$ cat src/rtl/cpu_pkg.sv
// Shared types and port identifiers for the data-memory arbiter.
package cpu_pkg;

  typedef enum logic [1:0] {
    IDLE  = 2'd0,
    GRANT = 2'd1,
    WAIT  = 2'd2,
    RESP  = 2'd3
  } arb_state_t;

  localparam logic PORT_CPU = 1'b0;
  localparam logic PORT_DBG = 1'b1;

endpackage

$ cat src/rtl/rr_arbiter2.sv
// Two-way round-robin pick: a lone requester wins, a tie goes to the port that did not win last.
module rr_arbiter2
  import cpu_pkg::*;
(
  input  logic req0_i,
  input  logic req1_i,
  input  logic last_i,
  output logic any_o,
  output logic win_o
);

  always_comb begin
    any_o = req0_i | req1_i;
    win_o = PORT_CPU;
    if (req0_i && req1_i) begin
      win_o = ~last_i;
    end else if (req1_i) begin
      win_o = PORT_DBG;
    end
  end

endmodule

$ cat src/rtl/dmem_arbiter.sv
// Shares one single-port data memory between the CPU path (port 0) and the debug/loader
// master (port 1): round-robin req/gnt, one command at a time, fixed-latency read return.
module dmem_arbiter
  import cpu_pkg::*;
#(
  parameter int AW      = 32,
  parameter int DW      = 32,
  parameter int LATENCY = 1
) (
  input  logic          clk,
  input  logic          rst,
  input  logic          m0_req,
  input  logic          m0_we,
  input  logic [AW-1:0] m0_addr,
  input  logic [DW-1:0] m0_wdata,
  output logic          m0_gnt,
  output logic          m0_rvalid,
  output logic [DW-1:0] m0_rdata,
  input  logic          m1_req,
  input  logic          m1_we,
  input  logic [AW-1:0] m1_addr,
  input  logic [DW-1:0] m1_wdata,
  output logic          m1_gnt,
  output logic          m1_rvalid,
  output logic [DW-1:0] m1_rdata,
  output logic          mem_en,
  output logic          mem_we,
  output logic [AW-1:0] mem_addr,
  output logic [DW-1:0] mem_wdata,
  input  logic [DW-1:0] mem_rdata,
  output logic          busy
);

  localparam int            CW       = $clog2(LATENCY + 1);
  localparam logic [CW-1:0] CNT_INIT = CW'(LATENCY - 1);

  arb_state_t    state_q;
  logic          cmd_we_q;
  logic          cmd_port_q;
  logic [AW-1:0] cmd_addr_q;
  logic [DW-1:0] cmd_wdata_q;
  logic          last_winner_q;
  logic [CW-1:0] cnt_q;
  logic          gnt0_q;
  logic          gnt1_q;
  logic          rvalid0_q;
  logic          rvalid1_q;
  logic          mem_en_q;
  logic [DW-1:0] rdata0_q;
  logic [DW-1:0] rdata1_q;

  logic          any_req;
  logic          win;
  logic          sel_we;
  logic [AW-1:0] sel_addr;
  logic [DW-1:0] sel_wdata;

  rr_arbiter2 u_rr (
    .req0_i (m0_req),
    .req1_i (m1_req),
    .last_i (last_winner_q),
    .any_o  (any_req),
    .win_o  (win)
  );

  assign sel_we    = (win == PORT_DBG) ? m1_we    : m0_we;
  assign sel_addr  = (win == PORT_DBG) ? m1_addr  : m0_addr;
  assign sel_wdata = (win == PORT_DBG) ? m1_wdata : m0_wdata;

  always_ff @(posedge clk or negedge rst) begin
    if (!rst) begin
      state_q       <= IDLE;
      cmd_we_q      <= 1'b0;
      cmd_port_q    <= PORT_CPU;
      cmd_addr_q    <= '0;
      cmd_wdata_q   <= '0;
      last_winner_q <= PORT_DBG;
      cnt_q         <= '0;
      gnt0_q        <= 1'b0;
      gnt1_q        <= 1'b0;
      rvalid0_q     <= 1'b0;
      rvalid1_q     <= 1'b0;
      mem_en_q      <= 1'b0;
      rdata0_q      <= '0;
      rdata1_q      <= '0;
    end else begin
      // Strobes are single-cycle pulses unless a state below re-asserts them.
      gnt0_q    <= 1'b0;
      gnt1_q    <= 1'b0;
      rvalid0_q <= 1'b0;
      rvalid1_q <= 1'b0;
      mem_en_q  <= 1'b0;
      case (state_q)
        IDLE: begin
          if (any_req) begin
            cmd_we_q      <= sel_we;
            cmd_addr_q    <= sel_addr;
            cmd_wdata_q   <= sel_wdata;
            cmd_port_q    <= win;
            last_winner_q <= win;
            gnt0_q        <= (win == PORT_CPU);
            gnt1_q        <= (win == PORT_DBG);
            mem_en_q      <= 1'b1;
            state_q       <= GRANT;
          end
        end
        GRANT: begin
          if (cmd_we_q) begin
            state_q <= IDLE;
          end else begin
            cnt_q   <= CNT_INIT;
            state_q <= WAIT;
          end
        end
        WAIT: begin
          // cnt hits zero exactly LATENCY cycles after the strobe, when mem_rdata is valid.
          if (cnt_q == '0) begin
            if (cmd_port_q == PORT_DBG) begin
              rdata1_q  <= mem_rdata;
              rvalid1_q <= 1'b1;
            end else begin
              rdata0_q  <= mem_rdata;
              rvalid0_q <= 1'b1;
            end
            state_q <= RESP;
          end else begin
            cnt_q <= cnt_q - CW'(1);
          end
        end
        RESP: begin
          state_q <= IDLE;
        end
        default: begin
          state_q <= IDLE;
        end
      endcase
    end
  end

  assign m0_gnt    = gnt0_q;
  assign m1_gnt    = gnt1_q;
  assign m0_rvalid = rvalid0_q;
  assign m1_rvalid = rvalid1_q;
  assign m0_rdata  = rdata0_q;
  assign m1_rdata  = rdata1_q;

  // Memory bus is forced to zero outside the strobe cycle.
  assign mem_en    = mem_en_q;
  assign mem_we    = mem_en_q & cmd_we_q;
  assign mem_addr  = mem_en_q ? cmd_addr_q  : '0;
  assign mem_wdata = mem_en_q ? cmd_wdata_q : '0;
  assign busy      = (state_q != IDLE);

  a_strobe_onehot: assert property (@(posedge clk) disable iff (!rst)
    $onehot0({gnt0_q, gnt1_q, rvalid0_q, rvalid1_q}));

endmodule
$ cat config.mk
export PLATFORM = ihp-sg13g2
export DESIGN_NAME = dmem_arbiter
export DESIGN_NICKNAME = d
export VERILOG_FILES = /design/src/rtl/cpu_pkg.sv /design/src/rtl/rr_arbiter2.sv /design/src/rtl/dmem_arbiter.sv
export SDC_FILE = /design/constraint.sdc
export NUM_CORES = 1
export LEC_CHECK = 0
export BUFFER_PORTS_ARGS = -buffer_cell sg13g2_buf_1
export CAP_MARGIN = 10
export CORE_UTILIZATION = 49
export CTS_CLUSTER_DIAMETER = 40
export DETAILED_ROUTE_END_ITERATION = 12
export PLACE_DENSITY = 0.84
export SYNTH_ARGS = -nofsm -noshare
export SYNTH_HDL_FRONTEND = slang
export SYNTH_SLANG_ARGS = --single-unit
$ cat constraint.sdc
create_clock -name clk -period 1.5 [get_ports clk]
set_clock_uncertainty 0.2 [all_clocks]
set_input_delay 0.15 -clock clk [delete_from_list [all_inputs] [get_ports clk]]
set_output_delay 0.15 -clock clk [all_outputs]
set_load 0.005 [all_outputs]
-- After elaboration in Yosys (flattened, before gate mapping)
Index checks and enable logic that the tools add are counted.
- register bits after elaboration: 139
- bits in latches: 0
- RAM bits: 0
- ROM bits: 0
- input bits: 166
- output and inout port bits: 135
- memories: 0
- add/sub/neg operators: 1
- $mul: 0
- div/mod/pow operators: 0
- order comparisons: 0
- eq/ne operators: 6
- shift-type cells: 0
- mux-type cells: 26
- bitwise gates (word level): 6
- reductions and logical operators: 9
- operator list (cell ; number):
    32-bit two-way mux ; 4
    1-bit two-way mux ; 17
    2-bit one-hot mux with 4 select lines ; 1
    2-bit two-way mux ; 3
    2-bit != test (second input constant) ; 3
    2-bit AND reduction ; 3
    3-bit AND reduction ; 2
    2-bit == test (second input constant) ; 2
    1-bit NOT ; 4
    2-bit nonzero test ; 2
    2-bit by 1-bit == test with 1-bit output (second input constant) ; 1
    2-bit zero test ; 1
    1-bit one-hot mux with 2 select lines ; 1
    1-bit AND ; 1
    1-bit logical AND ; 1
    1-bit bitwise OR ; 1
    1-bit subtractor (second input constant) ; 1

-- Logic depth before layout (Yosys ltp)
Gate-level depths: netlist (run 1).
- depth after elaboration: 5
- mapped depth: 7

-- Modules after synthesis
From an unflattened synthesis (run 1), not the netlist that was laid out.
- cells, all modules: 448
- area total of the unflattened synthesis: 11599.5 um2
- by module, submodules not included (module ; times used ; cells an instance ; area each (um2) ; seq. area each (um2)):
    dmem_arbiter ; 1 ; 445 ; 11575.9 ; 6760.5
    rr_arbiter2 ; 1 ; 3 ; 23.6 ; 0.0

-- Worst setup path after synthesis (run 1)
No wires, ideal clock.
- kind: register -> register
- start: register state_q[0]
- end: register rdata0_q[10], in the netlist m0_rdata[10]
- arrival time: 0.714 ns
- slack: 0.465 ns
- cell stages (with the launch flop): 6
- buffers on the path: 2
- clock period less this slack: 1.035 ns
- cell sequence: dfrbpq_1 nand2b_1 nor2_1 buf_4 buf_8 mux2_1
- cells in the longest elaborated chain, start to end: 2
- ends and longest elaborated chain (item ; RTL line ; RTL):
    start: declaration ; dmem_arbiter.sv:37 ; arb_state_t state_q;
    start signal: assignment ; dmem_arbiter.sv:72 ; state_q <= IDLE;
    start signal: assignment ; dmem_arbiter.sv:104 ; state_q <= GRANT;
    start signal: assignment ; dmem_arbiter.sv:109 ; state_q <= IDLE;
    2-bit == test ; dmem_arbiter.sv:93 ; case (state_q)
    3-bit AND reduction (no source line) ; n/a ;
    end signal: assignment ; dmem_arbiter.sv:122 ; rdata0_q <= mem_rdata;
    end: declaration ; dmem_arbiter.sv:49 ; logic [DW-1:0] rdata0_q;
No other way between the ends.
A chain may end at the register's enable or synchronous reset.

-- Worst setup path in the final report (run 1)
- start: register mem_en_q, in the netlist mem_en
- end: output port mem_addr[20]
- cells in the longest elaborated chain, start to end: 1
- ends and longest elaborated chain (item ; RTL line ; RTL):
    start: declaration ; dmem_arbiter.sv:48 ; logic mem_en_q;
    start signal: assignment ; dmem_arbiter.sv:83 ; mem_en_q <= 1'b0;
    start signal: assignment ; dmem_arbiter.sv:92 ; mem_en_q <= 1'b0;
    start signal: assignment ; dmem_arbiter.sv:103 ; mem_en_q <= 1'b1;
    32-bit two-way mux ; dmem_arbiter.sv:150 ; assign mem_addr = mem_en_q ? cmd_addr_q : '0;
    end: declaration ; dmem_arbiter.sv:28 ; output logic [AW-1:0] mem_addr,
No other way between the ends.

==> flow_summary.toml, run 1 <==
[global_route]
antenna_found_initial = 0
global_route.usage.metal4_pct = 3.44
gr-max-usage-layer = "Metal2"
grt_pass1_vias = 7201
grt.overflow.total = 0
groute.usage.overall_pct = 14.6
first_pass_grt_wire_length_um = 57900
grt_util_metal3_pct = 20.1
globalRoutemetal2Util_pct = 37.5
grt_start_max_net_pins = 17

[critical_path]
crit_path_cell_trace = "buf_2 > buf_1 > and2_1 > buf_1"
critical_path_cell_count = 4
cp_top_family = "buffers and inverters"
worst-setup-path-type = "reg -> out"
critPathMostFrequentCell = "sg13g2_buf_1"
worstPathArrival_ns = 1.06
worst_setup_path_endpoint = "mem_addr[20]"
worst_setup_path_end_kind = "output port"
r2r_start = "state_q[0]"
depth_of_the_worst_register_to_register_path = 4
startpoint_type = "flip-flop"
cp_slowest_cell = "sg13g2_dfrbpq_1"
timing.critical_path.fanout_max = 8
setup.worst_path.start = "mem_en"
cpPeakStageDelay_ns = 0.17
cp_data_required_time_ns = 1.15
critical_path.reg2reg.endpoint = "m1_rdata[5]"
regToRegSetupSlack_ns = 0.14
cp_num_buf_inv = 3

[logic_synthesis]
post_synth_inst_count = 569
synth_simple_gate_area_share_pct = 12.0
postSynthAreaPerCell_um2 = 20.3
synth.area.top_cells = "sg13g2_dfrbpq_1 (59%), sg13g2_mux2_1 (10%), sg13g2_a22oi_1 (6.1%), sg13g2_and2_1 (5.2%), sg13g2_nand2_1 (4.1%)"
synth-compound-area-share_pct = 9.78
synthesis.nets = 735
netlist_area_um2 = 11600
largest_family_of_logic_cells_by_synthesized_area = "simple AND/OR/NAND/NOR gates"
synth.area.mux_share_pct = 10.1
synthXorXnorAreaFrac_pct = 0
ys.flop_type = "sg13g2_dfrbpq_1"
yosysWarningCount = 1
ys_ff_latch = 138
share_of_the_yosys_chip_area_belonging_to_registers_pct = 58.5
synth_top_cell_by_area = "sg13g2_dfrbpq_1"
top_post_synthesis_cells_by_count = "sg13g2_dfrbpq_1 (138), sg13g2_and2_1 (66), sg13g2_nand2_1 (66), sg13g2_a22oi_1 (65), sg13g2_mux2_1 (64)"
count_of_unique_library_cells_instantiated_by_yosys = 23
synth.most_common_cell = "sg13g2_dfrbpq_1"
synth_top_area_share_pct = 58.5

[layout]
finalNetCount = 1306
area.sequential_um2 = 6760
fill_cells = 774
num_antenna_cells = 0
multiInputGateArea_um2 = 3680
layout-drive-gt1-share_pct = 7.06
layout.cells.non_filler = 1148
syn2layout_area_growth_pct = 55.6

[routing]
detail_route.wl_per_cell_um = 34.4
detail_route.first_pass.iterations = 4
drt_drc_violations_left = 0
metal4RoutedLength_um = 4480
first_iter_violations = 622
wl_metal2_um = 19400
routed_via_density = 6.28
routed_wl_um = 39500
ant_nets = 0
routed-via-count = 7215
metal3_routed_wirelength_um = 15600

[run]
drv_cap = 0

[floorplanning]
core_rows = 40
floorplan.core_area_um2 = 23200
tapCellCount = 0
dieHeight_um = 189
die_w_um = 189
ios = 301
floorplan.die_area_um2 = 35600
initial_core_util_pct = 49.9

[outcome]
run_status = "finished with violations"
failed_checks = "fanout limit"

[timing]
finalMaxSlewViolations = 0
timing.final.crit_period_ns = 1.41
period_share_pct = 94.0
worstMarginPinSlew_ns = 0.256
timing.max_slew.rel_slack_pct = 89.8
finalHoldViolCount = 0
finalHoldWorstSlack_ns = 0.0973
clock.fmax_mhz = 709
final-setup-viol-count = 0
drv_fanout = 1
total_negative_slack_for_setup_checks_ns = 0
rsz0062_at_grt = "no"

[place]
numPlacedInstances = 920
dp.final_hpwl_um = 22700
place.gp.congestion = 0.605
buffer_ports.inserted = 300

[clock_network]
clk-insertion-delay-late_ns = 0.36
tritoncts.num_buffers = 49
clock_tree.buffer_depth = 3
clock_sinks = 138
root_buffer = "sg13g2_buf_8"
htreeDepth = 5
cts_tree = "done"
clk_pin_slew_worst_paths_ns = 0.03

[pwr]
fin_total_pwr_mw = 17.3
sequential_power_share_pct = 47.3
power.switching_mw = 4.43
total_leakage_power_nw = 533
intPower_mw = 12.9
clock_power_share_pct = 26.3
p_per_area_nw_per_um2 = 965
sw_frac_of_total_pct = 25.6
comb_power_share_pct = 26.4
vdd.ir_drop.worst_v = 0.00906

[worst_hold_path]
hold_path.class = "reg -> reg"
metrics by stage:
step | area (um^2) | worst slack [ns] | utilization (%)
floorplan | 11600 | 0.465 | -
global placement | 13700 | 0.187 | 59.0
detailed placement | 13700 | 0.137 | 59.0
CTS | 17900 | 0.0504 | 77.5
global route | 18000 | 0.0120 | 77.6
finish | 18000 | 0.0894 | 77.6
sequential cells by signal, indices dropped and copies added, names as in the netlist, 2 cells and up:
register,flops
cmd_addr_q,32
cmd_wdata_q,32
m0_rdata,32
m1_rdata,32
state_q,2
final cells by class:
cell class | count | area share [%]
clock buffer | 49 | 8.37
clock inverter | 10 | 0.303
inverter | 46 | 1.42
multi-input combinational | 340 | 20.5
sequential | 138 | 37.6
timing repair buffer | 565 | 31.8
cells in the final DEF, fill, tap and decap left out:
| cell | n |
|---|---|
| sg13g2_buf_4 | 2 |
| sg13g2_a22oi_1 | 65 |
| sg13g2_buf_8 | 36 |
| sg13g2_nand2_2 | 1 |
| sg13g2_buf_2 | 23 |
| sg13g2_nand3b_1 | 1 |
| sg13g2_nand3_1 | 23 |
| sg13g2_buf_1 | 370 |
| sg13g2_a21o_1 | 2 |
| sg13g2_o21ai_1 | 1 |
| sg13g2_buf_16 | 16 |
| sg13g2_inv_4 | 1 |
| sg13g2_and2_1 | 66 |
| sg13g2_inv_1 | 55 |
| sg13g2_a21oi_1 | 43 |
| sg13g2_dfrbpq_1 | 138 |
| sg13g2_nand2b_1 | 2 |
| sg13g2_nor2_1 | 3 |
| sg13g2_nor2_2 | 1 |
| sg13g2_nand2b_2 | 1 |
| sg13g2_mux2_1 | 64 |
| sg13g2_and3_1 | 1 |
| sg13g2_dlygate4sd3_1 | 167 |
| sg13g2_nand2_1 | 66 |
worst min-delay path by stage:
| stage | startpoint | endpoint | slack [ns] | cells after the start |
|---|---|---|---|---|
| floorplan | rst | cmd_addr_q[0] | 0.05 | 0 |
| global placement | cmd_addr_q[5] | cmd_addr_q[5] | 0.08 | 2 |
| detailed placement | cmd_wdata_q[15] | cmd_wdata_q[15] | 0.09 | 2 |
| CTS | m0_wdata[20] | cmd_wdata_q[20] | 0.09 | 4 |
| global route | m0_wdata[20] | cmd_wdata_q[20] | 0.09 | 4 |
| finish | cmd_wdata_q[15] | cmd_wdata_q[15] | 0.1 | 2 |
power groups by stage:
stage | logic [mW] | registers [mW] | clock network, mW
4_1_cts | 4.27 | 8.11 | 4.55
3_5_place_dp | 3.96 | 8.11 | 0
6_report | 4.57 | 8.20 | 4.57
5_1_grt | 4.96 | 8.30 | 4.77
3_3_place_gp | 3.82 | 8.07 | 0
2_1_floorplan | 2.72 | 7.95 | 0
worst reg2reg max path, stage delays in order (launching register included):
cell and delay [ns]:
sg13g2_dfrbpq_1 0.22, sg13g2_nand3b_1 0.09, sg13g2_buf_1 0.20, sg13g2_buf_1 0.29
sg13g2_mux2_1 0.24
kinds of logic (layout without fill, tap and decap cells):
family,count (synthesis),after routing
AND/OR/NAND/NOR,165,165
flip-flops,138,138
buffers and inverters,91,670
AO/OA/AOI/OAI,111,111
multiplexers,64,64
routing by layer:
metal	vias up	part of all wire, %
Metal3	533	40
Metal1	3202	-
Metal4	0	11
Metal5	-	0
Metal2	3480	49
what timing repair did:
item	CTS	global route
pin swaps	0	0
setup buffers	0	2
setup endpoints to repair	27	25
endpoints found under the hold margin	132	0
hold buffers	167	0
gates cloned	0	0
resized for setup	3	4
Power figures use the tool's default switching activity.
==> inputs of run 2 (changes only) <==
- CELL_PAD_IN_SITES_DETAIL_PLACEMENT: not set -> 0
- CELL_PAD_IN_SITES_GLOBAL_PLACEMENT: not set -> 1
- CORE_UTILIZATION: 49 -> 39
- PLACE_DENSITY: 0.84 -> 0.85
==> flow_summary.toml, run 2 (same netlist as run 1, synthesis figures left out) <==
[outcome]
run_status = "finished with violations"
failed_checks = "fanout limit"

[floorplanning]
floorplan.die_area_um2 = 42900
die_w_um = 207
core_rows = 45
dieHeight_um = 207
initial_core_util_pct = 39.5
tapCellCount = 0
floorplan.core_area_um2 = 29200
ios = 301

[layout]
final_design_area_no_fill_um2 = 18200
final_core_util_pct = 62.2
layout_common_cells = "sg13g2_buf_1 (378), sg13g2_dlygate4sd3_1 (167), sg13g2_dfrbpq_1 (138)"
finalNetCount = 1321
syn2layout_area_growth_pct = 57.3
num_antenna_cells = 0
fill_cells = 1386
mostFrequentLayoutCell = "sg13g2_buf_1"
layout-drive-gt1-share_pct = 7.82

[pwr]
total_leakage_power_nw = 869
fin_total_pwr_mw = 17.3
vdd.ir_drop.worst_v = 0.00915
p_per_area_nw_per_um2 = 950

[timing]
clock.fmax_mhz = 683
period_share_pct = 97.6
postLayoutSetupSlackWorst_ns = 0.0367
finalHoldViolCount = 0
drv_fanout = 1
timing.max_slew.rel_slack_pct = 89.8
total_negative_slack_for_setup_checks_ns = 0
timing.final.crit_period_ns = 1.46
finalMaxSlewViolations = 0
final-setup-viol-count = 0
worstMarginPinSlew_ns = 0.257

[clock_network]
clk_pin_slew_worst_paths_ns = 0.03
cts_tree = "done"
htreeDepth = 5
tritoncts.num_buffers = 49
clk-insertion-delay-late_ns = 0.36
root_buffer = "sg13g2_buf_8"
clock_sinks = 138
clock_tree.buffer_depth = 3

[critical_path]
r2r_start = "last_winner_q"
worst-setup-path-type = "in -> reg"
worstPathArrival_ns = 1.51
cpPeakStageDelay_ns = 0.40
cp_data_required_time_ns = 1.54
timing.critical_path.fanout_max = 8
critical_path.reg2reg.endpoint = "cmd_addr_q[17]"
critPathMostFrequentCell = "sg13g2_dlygate4sd3_1"
crit_path_cell_trace = "dlygate4sd3_1 > nor2_1 > nand2b_2 > buf_2 > buf_8 > buf_1 > a22oi_1 > dlygate4sd3_1"
regToRegSetupSlack_ns = 0.06
startpoint_type = "primary input"
worst_setup_path_end_kind = "flip-flop"
depth_of_the_worst_register_to_register_path = 6
cp_slowest_cell = "sg13g2_dlygate4sd3_1"

[routing]
routed_via_density = 5.64
detail_route.first_pass.iterations = 5
routed-via-count = 6565
first_iter_violations = 372
ant_nets = 0
routed_wl_um = 35600
drt_drc_violations_left = 0
detail_route.wl_per_cell_um = 30.6

[global_route]
antenna_found_initial = 0
grt_start_max_net_pins = 17
grt_util_metal3_pct = 16.1
first_pass_grt_wire_length_um = 51800
gr-max-usage-layer = "Metal2"
groute.usage.overall_pct = 10.8
grt_pass1_vias = 6732
globalRoutemetal2Util_pct = 27.3
grt.overflow.total = 0
global_route.usage.metal4_pct = 0.932

[place]
place.gp.congestion = 0.586
dp.final_hpwl_um = 23300
post_placement_worst_setup_slack_ns = 0.176
buffer_ports.inserted = 300
detailed_place.area_um2 = 13800

[worst_hold_path]
worst_hold_path.endpoint = "cmd_wdata_q[4]"
worstHoldStart = "m1_req"
hold_path.class = "in -> reg"
min_delay_path_depth = 4

[run]
drv_cap = 0
==> run 2: cell type report <==
class	instances	area, um^2	share of cell area [%]
clock inverter	10	54.4	0.299
clock buffer	49	1500	8.27
sequential	138	6760	37.2
multi-input combinational	340	3690	20.3
timing repair buffer	580	5910	32.5
inverter	46	256	1.41
==> run 2: worst max-delay path by stage <==
stage,cells after the start,slack [ns],end,startpoint
after floorplan,5,0.46,m0_rdata[10],state_q[0]
after global placement,8,0.24,cmd_addr_q[7],m1_req
after detailed placement,8,0.18,cmd_addr_q[7],m1_req
after CTS,8,0.002,cmd_addr_q[17],m0_req
after global routing,7,-0.004,cmd_wdata_q[24],last_winner_q
final,8,0.04,cmd_addr_q[17],m0_req
==> run 2: what timing repair did <==
item,4_1_cts,5_1_grt
endpoints found under the setup margin,0,30
hold buffers,167,1
setup buffers,0,12
hold endpoints to repair,130,1
gates resized for setup,0,10
==> run 2: layer usage <==
layer | up-vias | routed length, um
Metal3 | 244 | 15100
Metal2 | 3095 | 18600
Metal5 | - | 8
Metal1 | 3224 | -
Metal4 | 2 | 1870
==> run 2: worst max-delay path, delay by kind of cell <==
kind / cells / cell delay [ns]
buf+inv: 5 / 1.05
compound gates: 1 / 0.08
simple gates: 2 / 0.22
==> run 2: where the power goes <==
| part | internal (mW) | switching (mW) |
|---|---|---|
| Sequential | 7.47 | 0.627 |
| Combinational | 2.45 | 2.18 |
| Clock | 3.18 | 1.36 |
==> run 2: through the flow <==
stage | std cells | hold WS [ns]
2_1_floorplan | 569 | 0.0468
6_report | 1163 | 0.0464
3_3_place_gp | 926 | 0.0849
4_1_cts | 1152 | 0.00761
5_1_grt | 1163 | 0.0804
3_5_place_dp | 926 | 0.0863
==> inputs of run 3 (changes only) <==
- PLACE_DENSITY: 0.85 -> not set
- PLACE_DENSITY_LB_ADDON: not set -> 0.1
==> flow_summary.toml, run 3 (same netlist as run 1, synthesis figures left out) <==
[worst_hold_path]
hold_path.class = "in -> reg"

[global_route]
antenna_found_initial = 0
first_pass_grt_wire_length_um = 48600
groute.usage.overall_pct = 10.1
grt_pass1_vias = 6624
grt.overflow.total = 0
grt_start_max_net_pins = 17

[timing]
finalHoldWorstSlack_ns = 0.0101
worstMarginPinSlew_ns = 0.426
period_share_pct = 94.7
timing.final.crit_period_ns = 1.42
clock.fmax_mhz = 704
finalHoldViolCount = 0
finalMaxSlewViolations = 0
drv_fanout = 1
timing.max_slew.rel_slack_pct = 83.0
final-setup-viol-count = 0
postLayoutSetupSlackWorst_ns = 0.0792

[routing]
routed_wl_um = 32800
metal3_routed_wirelength_um = 14600
first_iter_violations = 251
routed-via-count = 6108
ant_nets = 0
wl_metal2_um = 17200
metal4RoutedLength_um = 1000
detail_route.wl_per_cell_um = 28.6
routed_via_density = 5.33
drt_drc_violations_left = 0
detail_route.first_pass.iterations = 4

[layout]
fill_cells = 1427
mostFrequentLayoutCell = "sg13g2_buf_1"
layout_common_cells = "sg13g2_buf_1 (351), sg13g2_dlygate4sd3_1 (164), sg13g2_dfrbpq_1 (137)"
final_core_util_pct = 62.5
syn2layout_area_growth_pct = 58.2
finalNetCount = 1304
num_antenna_cells = 0
layout.cells.non_filler = 1146
layout-drive-gt1-share_pct = 8.90

[outcome]
failed_checks = "fanout limit"
run_status = "finished with violations"

[floorplanning]
core_rows = 45
ios = 301
floorplan.core_area_um2 = 29200
floorplan.die_area_um2 = 42900
tapCellCount = 0
die_w_um = 207
dieHeight_um = 207
initial_core_util_pct = 39.5

[critical_path]
worst-setup-path-type = "reg -> out"
cp_num_buf_inv = 4
worstPathArrival_ns = 1.07
cpPeakStageDelay_ns = 0.19
cp_top_family = "buffers and inverters"
crit_path_cell_trace = "buf_2 > buf_8 > buf_2 > and2_1 > buf_1"
worst_setup_path_end_kind = "output port"
cp_slowest_cell = "sg13g2_dfrbpq_2"
critPathMostFrequentCell = "sg13g2_buf_2"
startpoint_type = "flip-flop"
cp_data_required_time_ns = 1.15
timing.critical_path.fanout_max = 8

[pwr]
p_per_area_nw_per_um2 = 938
fin_total_pwr_mw = 17.1
total_leakage_power_nw = 864
vdd.ir_drop.worst_v = 0.0115

[clock_network]
clk_pin_slew_worst_paths_ns = 0.03
clock_sinks = 138
htreeDepth = 5
root_buffer = "sg13g2_buf_8"
clock_tree.buffer_depth = 3
cts_tree = "done"
tritoncts.num_buffers = 49
clk-insertion-delay-late_ns = 0.37

[place]
dp.final_hpwl_um = 24400
buffer_ports.inserted = 300
place.gp.congestion = 0.583
post_placement_worst_setup_slack_ns = 0.154
numPlacedInstances = 916

[run]
drv_cap = 0
-- run 3: layout make-up --
class / count / area, um^2 / share of cell area (%)
Clock buffer: 49 / 1500 / 8.23
Timing Repair Buffer: 563 / 6020 / 32.9
Multi-Input combinational cell: 340 / 3680 / 20.1
Clock inverter: 10 / 54.4 / 0.298
Sequential cell: 138 / 6760 / 37.0
Inverter: 46 / 256 / 1.40
-- run 3: repair_timing --
item,CTS,global route
gates resized for setup,5,4
setup buffers,1,6
endpoints found under the hold margin,130,0
setup endpoints to repair,55,38
hold buffers,164,0
-- run 3: metal layers --
layer	up-vias	part of all wire [%]	global-route usage [%]
Metal1	3188	-	-
Metal5	-	0	0
Metal4	0	3.1	0.507
Metal2	2788	52	24.9
Metal3	132	45	15.8
-- run 3: final timing paths --
kind	from	endpoint	slack, ns	depth (start not counted)
max in group asynchronous	rst	cmd_wdata_q[29]	0.70	3
setup / recovery	mem_en	mem_wdata[14]	0.08	5
hold / removal	m1_req	cmd_addr_q[18]	0.01	4
setup reg to reg	last_winner_q	cmd_addr_q[19]	0.11	6
min in group asynchronous	rst	cmd_addr_q[28]	0.20	2
hold reg to reg	cmd_wdata_q[23]	cmd_wdata_q[23]	0.09	2
-- run 3: power breakdown --
| group | switching, mW | internal [mW] |
|---|---|---|
| logic | 2.08 | 2.44 |
| clock network | 1.34 | 3.18 |
| registers | 0.627 | 7.48 |
| total | 4.05 | 13.1 |
-- run 3: stage by stage --
step | instance area (um^2) | TNS [ns]
6_report | 18300 | 0
5_1_grt | 18300 | -0.000514
4_1_cts | 18200 | -0.231
3_5_place_dp | 13900 | 0
3_3_place_gp | 13900 | 0
2_1_floorplan | 11600 | 0
-- run 3: worst register-to-register path: cells and delay by family (launching register included) --
family          cells  stage delay (ns)
simple gates        3             0.31
buf+inv             2             0.52
flops               1             0.18
compound gates      1             0.05
